`src/rtl/cam_cmd_ctrl.sv`:
```
// UART command controller for the OV7670 FIFO block: decodes single-byte
// commands, sequences captures and streams a fixed-length frame over UART,
// optionally followed by a 16-bit additive checksum trailer.
module cam_cmd_ctrl #(
    parameter int unsigned FRAME_BYTES = 153600,
    parameter int unsigned CNT_W       = 18,
    parameter int unsigned TX_GAP      = 3,
    parameter int unsigned RD_TIMEOUT  = 255,
    parameter int unsigned TO_W        = 8
) (
    input  logic             i_clk,
    input  logic             i_rstn,
    input  logic             i_rx_done,
    input  logic [7:0]       i_rx_data,
    input  logic             i_tx_busy,
    output logic [7:0]       o_tx_data,
    output logic             o_tx_en,
    input  logic             i_fifo_busy,
    output logic             o_capture_start,
    output logic             o_read_start,
    input  logic             i_fifo_rrst_done,
    output logic             o_fifo_rd_byte_str,
    input  logic             i_data_ready,
    input  logic [7:0]       i_data_from_fifo,
    output logic             o_busy,
    output logic             o_frame_valid,
    output logic             o_err,
    output logic [CNT_W-1:0] o_byte_count
);

    typedef enum logic [3:0] {
        StIdle, StDecode, StCapReq, StCapHi, StCapLo, StRdReq, StRdRrst,
        StReq, StWaitData, StTx, StGap, StCsumHi, StCsumLo
    } state_e;

    state_e            state_q, state_d, ret_q, ret_d;
    logic [7:0]        cmd_q, cmd_d;
    logic [7:0]        tx_data_q, tx_data_d;
    logic [7:0]        gap_q, gap_d;
    logic [TO_W-1:0]   to_q, to_d;
    logic [CNT_W-1:0]  byte_cnt_q, byte_cnt_d;
    logic [15:0]       csum_q, csum_d;
    logic              csum_mode_q, csum_mode_d;
    logic              frame_valid_q, frame_valid_d;
    logic              err_q, err_d;
    logic              cap_start_q, cap_start_d;
    logic              rd_start_q, rd_start_d;

    logic              frame_done;
    logic              send_en;
    logic [7:0]        send_byte;
    state_e            send_ret;

    assign frame_done = (byte_cnt_q == CNT_W'(FRAME_BYTES));

    // Next-state logic; any state that transmits routes through TX/GAP via send_*.
    always_comb begin
        state_d       = state_q;
        ret_d         = ret_q;
        cmd_d         = cmd_q;
        tx_data_d     = tx_data_q;
        gap_d         = gap_q;
        to_d          = to_q;
        byte_cnt_d    = byte_cnt_q;
        csum_d        = csum_q;
        csum_mode_d   = csum_mode_q;
        frame_valid_d = frame_valid_q;
        err_d         = err_q;
        cap_start_d   = 1'b0;
        rd_start_d    = 1'b0;
        send_en       = 1'b0;
        send_byte     = 8'h00;
        send_ret      = StIdle;

        case (state_q)
            StIdle: begin
                if (i_rx_done) begin
                    cmd_d   = i_rx_data;
                    state_d = StDecode;
                end
            end
            StDecode: begin
                case (cmd_q)
                    8'h31: state_d = StCapReq;
                    8'h32, 8'h33: begin
                        if (frame_valid_q) begin
                            csum_mode_d = (cmd_q == 8'h33);
                            byte_cnt_d  = '0;
                            csum_d      = '0;
                            state_d     = StRdReq;
                        end else begin
                            send_en   = 1'b1;
                            send_byte = 8'h4E;
                        end
                    end
                    8'h34: begin
                        send_en   = 1'b1;
                        send_byte = {4'h5, 1'b0, err_q, frame_valid_q, i_fifo_busy};
                    end
                    default: begin
                        send_en   = 1'b1;
                        send_byte = 8'h3F;
                    end
                endcase
            end
            StCapReq: begin
                if (!i_fifo_busy) begin
                    cap_start_d = 1'b1;
                    state_d     = StCapHi;
                end
            end
            StCapHi: begin
                if (i_fifo_busy) state_d = StCapLo;
            end
            StCapLo: begin
                if (!i_fifo_busy) begin
                    frame_valid_d = 1'b1;
                    err_d         = 1'b0;
                    send_en       = 1'b1;
                    send_byte     = 8'h31;
                end
            end
            StRdReq: begin
                if (!i_fifo_busy) begin
                    rd_start_d = 1'b1;
                    state_d    = StRdRrst;
                end
            end
            StRdRrst: begin
                if (i_fifo_rrst_done) state_d = StReq;
            end
            StReq: begin
                if (frame_done) begin
                    state_d = csum_mode_q ? StCsumHi : StIdle;
                end else begin
                    to_d    = '0;
                    state_d = StWaitData;
                end
            end
            StWaitData: begin
                // Data arriving on the timeout cycle is still accepted.
                if (i_data_ready) begin
                    csum_d     = csum_q + {8'h00, i_data_from_fifo};
                    byte_cnt_d = byte_cnt_q + 1'b1;
                    send_en    = 1'b1;
                    send_byte  = i_data_from_fifo;
                    send_ret   = StReq;
                end else if (to_q == TO_W'(RD_TIMEOUT)) begin
                    err_d     = 1'b1;
                    send_en   = 1'b1;
                    send_byte = 8'h45;
                end else begin
                    to_d = to_q + 1'b1;
                end
            end
            StTx: begin
                gap_d   = '0;
                state_d = StGap;
            end
            StGap: begin
                if (i_tx_busy) begin
                    gap_d = '0;
                end else if (gap_q == 8'(TX_GAP - 1)) begin
                    state_d = ret_q;
                end else begin
                    gap_d = gap_q + 1'b1;
                end
            end
            StCsumHi: begin
                send_en   = 1'b1;
                send_byte = csum_q[15:8];
                send_ret  = StCsumLo;
            end
            StCsumLo: begin
                send_en   = 1'b1;
                send_byte = csum_q[7:0];
            end
            default: state_d = StIdle;
        endcase

        if (send_en) begin
            tx_data_d = send_byte;
            ret_d     = send_ret;
            state_d   = StTx;
        end
    end

    // State and datapath registers with synchronous active-low reset.
    always_ff @(posedge i_clk) begin
        if (!i_rstn) begin
            state_q       <= StIdle;
            ret_q         <= StIdle;
            cmd_q         <= '0;
            tx_data_q     <= '0;
            gap_q         <= '0;
            to_q          <= '0;
            byte_cnt_q    <= '0;
            csum_q        <= '0;
            csum_mode_q   <= 1'b0;
            frame_valid_q <= 1'b0;
            err_q         <= 1'b0;
            cap_start_q   <= 1'b0;
            rd_start_q    <= 1'b0;
        end else begin
            state_q       <= state_d;
            ret_q         <= ret_d;
            cmd_q         <= cmd_d;
            tx_data_q     <= tx_data_d;
            gap_q         <= gap_d;
            to_q          <= to_d;
            byte_cnt_q    <= byte_cnt_d;
            csum_q        <= csum_d;
            csum_mode_q   <= csum_mode_d;
            frame_valid_q <= frame_valid_d;
            err_q         <= err_d;
            cap_start_q   <= cap_start_d;
            rd_start_q    <= rd_start_d;
        end
    end

    // Outputs are decoded from registered state only.
    always_comb begin
        o_tx_data          = tx_data_q;
        o_tx_en            = (state_q == StTx);
        o_capture_start    = cap_start_q;
        o_read_start       = rd_start_q;
        o_fifo_rd_byte_str = (state_q == StReq) && !frame_done;
        o_busy             = (state_q != StIdle);
        o_frame_valid      = frame_valid_q;
        o_err              = err_q;
        o_byte_count       = byte_cnt_q;
    end

endmodule

```
`config.mk`:
```
export PLATFORM = asap7
export DESIGN_NAME = cam_cmd_ctrl
export DESIGN_NICKNAME = d
export VERILOG_FILES = /design/src/rtl/cam_cmd_ctrl.sv
export SDC_FILE = /design/constraint.sdc
export NUM_CORES = 1
export LEC_CHECK = 0
export ABC_AREA = 1
export BUFFER_PORTS_ARGS = -buffer_cell BUFx2_ASAP7_75t_R
export CAP_MARGIN = 10
export CORE_MARGIN = 1.2
export CORE_UTILIZATION = 61
export CORNER = BC
export DETAILED_ROUTE_END_ITERATION = 12
export PLACE_DENSITY_LB_ADDON = 0.08
export SETUP_SLACK_MARGIN = 2.0
export SYNTH_ARGS = -nofsm -noshare
export SYNTH_HDL_FRONTEND = slang
export SYNTH_SLANG_ARGS = --single-unit
```
`constraint.sdc`:
```
# times in ps, capacitances in fF
create_clock -name i_clk -period 340 [get_ports i_clk]
set_clock_uncertainty 20 [all_clocks]
set_input_delay 51 -clock i_clk [delete_from_list [all_inputs] [get_ports i_clk]]
set_output_delay 51 -clock i_clk [all_outputs]
set_load 0.5 [all_outputs]
```
==> flow_summary.json <==
{
  "totalWireLength_um": 1640,
  "synth.net_count": 760,
  "power.switching_uw": 529,
  "area_growth_pct": 8.60,
  "drc_errors": 0,
  "final_cell_mix": "115 x INVx1, 112 x NAND2x1, 90 x NOR2x1",
  "final.setup.tns_ps": 0,
  "synth_top_cells_by_area": "DFFHQNx1 27%, NAND2x1 12%, NOR2x1 9.3%, AOI21x1 8.1%, INVx1 5.9%",
  "max-vdd-ir-drop_uv": 4050,
  "drtIter0Drc": 91,
  "critical_path_class": "flip-flop to flip-flop",
  "synthCells": 736,
  "rows": 43,
  "numCtsBuffers": 9,
  "multi_input_area_um2": 54.5,
  "setup_viol": 0,
  "hold_violations": 0,
  "cts_hold_repair.buffers": 0,
  "nets": 815,
  "synthArstFlopShare_pct": 0,
  "cts_tree": "done",
  "diodes": 0,
  "hp-class": "primary input to flip-flop",
  "wire_per_inst_um": 1.86,
  "combPwrFrac_pct": 43.0,
  "cts.sinks": 78,
  "fillers": 751,
  "fmax_ghz": 3.36,
  "coreArea_um2": 136,
  "seq_area_frac_synth_pct": 26.8,
  "wl_m3_um": 836,
  "cts_resized": 0,
  "ios": 56,
  "globalRouteOverflowTotal": 0,
  "crit_required_ps": 355,
  "die_w_um": 14.2,
  "cts_max_level": 3,
  "placed_area_um2": 90.0,
  "drt-pass1-iter-count": 3,
  "leakagePower_uw": 0.0585,
  "ys.flop_type": "DFFHQNx1",
  "grt_max_degree": 30,
  "fin_area_um2": 92.1,
  "finalMaxSlewViolations": 0,
  "initial_core_util_pct": 62.3,
  "routed_via_density": 6.88,
  "syn_area_per_cell_um2": 0.115,
  "grt_pass1_wl_um": 2680,
  "tightest_slew_ps": 123,
  "rr_worst_depth": 10,
  "p_sw_share_pct": 40.4,
  "vias": 6052,
  "start_kind": "flip-flop",
  "grt_use_total_pct": 10.4,
  "arrival_ps": 313,
  "cts-root-buf": "BUFx4",
  "mostFrequentLayoutCell": "INVx1",
  "period_share_pct": 87.4,
  "maxCapViolCount": 0,
  "cp_max_fo": 9,
  "dp.cells": 866,
  "period_needed_ps": 297,
  "synth_area_um2": 84.8,
  "die_y_um": 14.2,
  "synth_top_area_share_pct": 26.8,
  "drive_above_1_share_pct": 23.6,
  "ant_nets": 0,
  "ff_latch_area_um2": 22.7,
  "grt_pass1_vias": 5801,
  "place_hpwl_um": 1310,
  "insertion_delay_ps": 49,
  "slew_headroom_pct": 61.6,
  "dieArea_um2": 201,
  "status": "finished clean",
  "clk_path_buf_depth": 2,
  "power_frac_seq_pct": 35.8,
  "worstSetupEndpointType": "flip-flop",
  "p_per_area_nw_per_um2": 14200,
  "m4_length_um": 119,
  "rsz0062_at_grt": "no",
  "ys_warn_count": 1,
  "p_clk_share_pct": 21.2,
  "place_congestion": 0.535,
  "ys_seq_elements": 78,
  "cts_setup_buffers": 0,
  "portBuffers": 55,
  "ys_types": 35,
  "clk_pin_slew_ps": 19,
  "stdcell_count": 880,
  "min_path_cells": 3,
  "drt-m2-wl_um": 630,
  "intPower_uw": 779,
  "synth_top_area_cell": "DFFHQNx1"
}
## through the flow
step / power, uW / util, % / setup WS [ps] / hold WS [ps]
2_1_floorplan: 985 / - / 82.7 / 13.8
3_5_place_dp: 1040 / 66.2 / 49.6 / 16.4
4_1_cts: 1310 / 67.7 / 46.8 / 6.98
6_report: 1310 / 67.7 / 42.7 / 8.79
3_3_place_gp: 1040 / 66.2 / 53.1 / 16.2
5_1_grt: 1350 / 67.7 / 35.0 / 5.69
## registers in the layout (all words and copies together), names as in the netlist
signal           cells
cmd_q                8
csum_mode_q          1
csum_q              16
gap_q                8
o_byte_count        18
o_capture_start      1
o_err                1
o_frame_valid        1
o_read_start         1
o_tx_data            8
ret_q                3
state_q              4
to_q                 8
## path summary, 6_finish.rpt
| path | from | to | slack, ps |
|---|---|---|---|
| max reg2reg | state_q[3] | o_byte_count[12] | 43 |
| min | i_rx_data[6] | cmd_q[6] | 9 |
| max | state_q[3] | o_byte_count[12] | 43 |
| min reg2reg | ret_q[3] | ret_q[3] | 16 |
## Yosys cell counts, types with 2 or more instances
master    instances
BUFx6f            4
OR4x1             7
NAND2x1         112
XOR2x2           12
INVx2             5
INVx1           115
AO21x1           24
AND4x1            3
AND3x1           30
AND2x2           46
NAND3x1          23
NOR2x2            5
AND3x2            2
XNOR2x2           3
DFFHQNx1         78
OAI21x1          42
NOR3x1            9
INVx5             3
OAI22x1           2
AOI22x1           6
OA211x2          11
AOI211x1          3
NOR2x1           90
OA21x2           13
BUFx2            11
NAND3x2           3
NAND2x2           7
AOI21x1          59
AO22x1            2
## cell families (layout without fill, tap and decap cells)
| family | after synthesis | count (layout) | share of synthesized area, % |
|---|---|---|---|
| AND/OR/NAND/NOR | 337 | 337 | 39.3 |
| AO/OA/AOI/OAI | 163 | 163 | 21.9 |
| buffers and inverters | 142 | 200 | 8.94 |
| flip-flops | 78 | 78 | 26.8 |
| XOR/XNOR | 15 | 15 | 2.84 |
| adder cells (fa/ha/maj) | 1 | 1 | 0.241 |
## routing by layer
| layer | track usage (%) | share of wire (%) | vias to the layer above |
|---|---|---|---|
| M3 | 22.1 | 51 | 276 |
| M7 | 0 | 0 | - |
| M2 | 22.6 | 38 | 3273 |
| M6 | 0 | 0 | 0 |
| M1 | - | - | 2448 |
| M4 | 2.22 | 7.3 | 55 |
| M5 | 3.36 | 3.2 | 0 |
## cell type report
cell class	instances	share of cell area, %
flip-flops and latches	78	24.7
clock buffers	13	2.11
multi-input cells	516	59.2
well taps	86	2.72
inverters	124	6.19
repair buffers	62	5.02
clock inverters	1	0.111
## critical path, stage by stage (launching register included)
cell and delay (ps):
DFFHQNx1 59, NAND2x2 34, INVx5 11, NAND2x2 19, INVx5 12, NAND3x2 24, NAND2x2 22, INVx1 30
BUFx3 27, NAND2x1 10, AOI21x1 9
## power groups by stage
stage | Combinational (uW) | Clock, uW | Sequential, uW
2_1_floorplan | 514 | 0 | 472
3_3_place_gp | 557 | 0 | 481
3_5_place_dp | 562 | 0 | 482
4_1_cts | 564 | 279 | 468
5_1_grt | 589 | 289 | 471
6_report | 562 | 277 | 469
(Power assumes the default switching activity.)
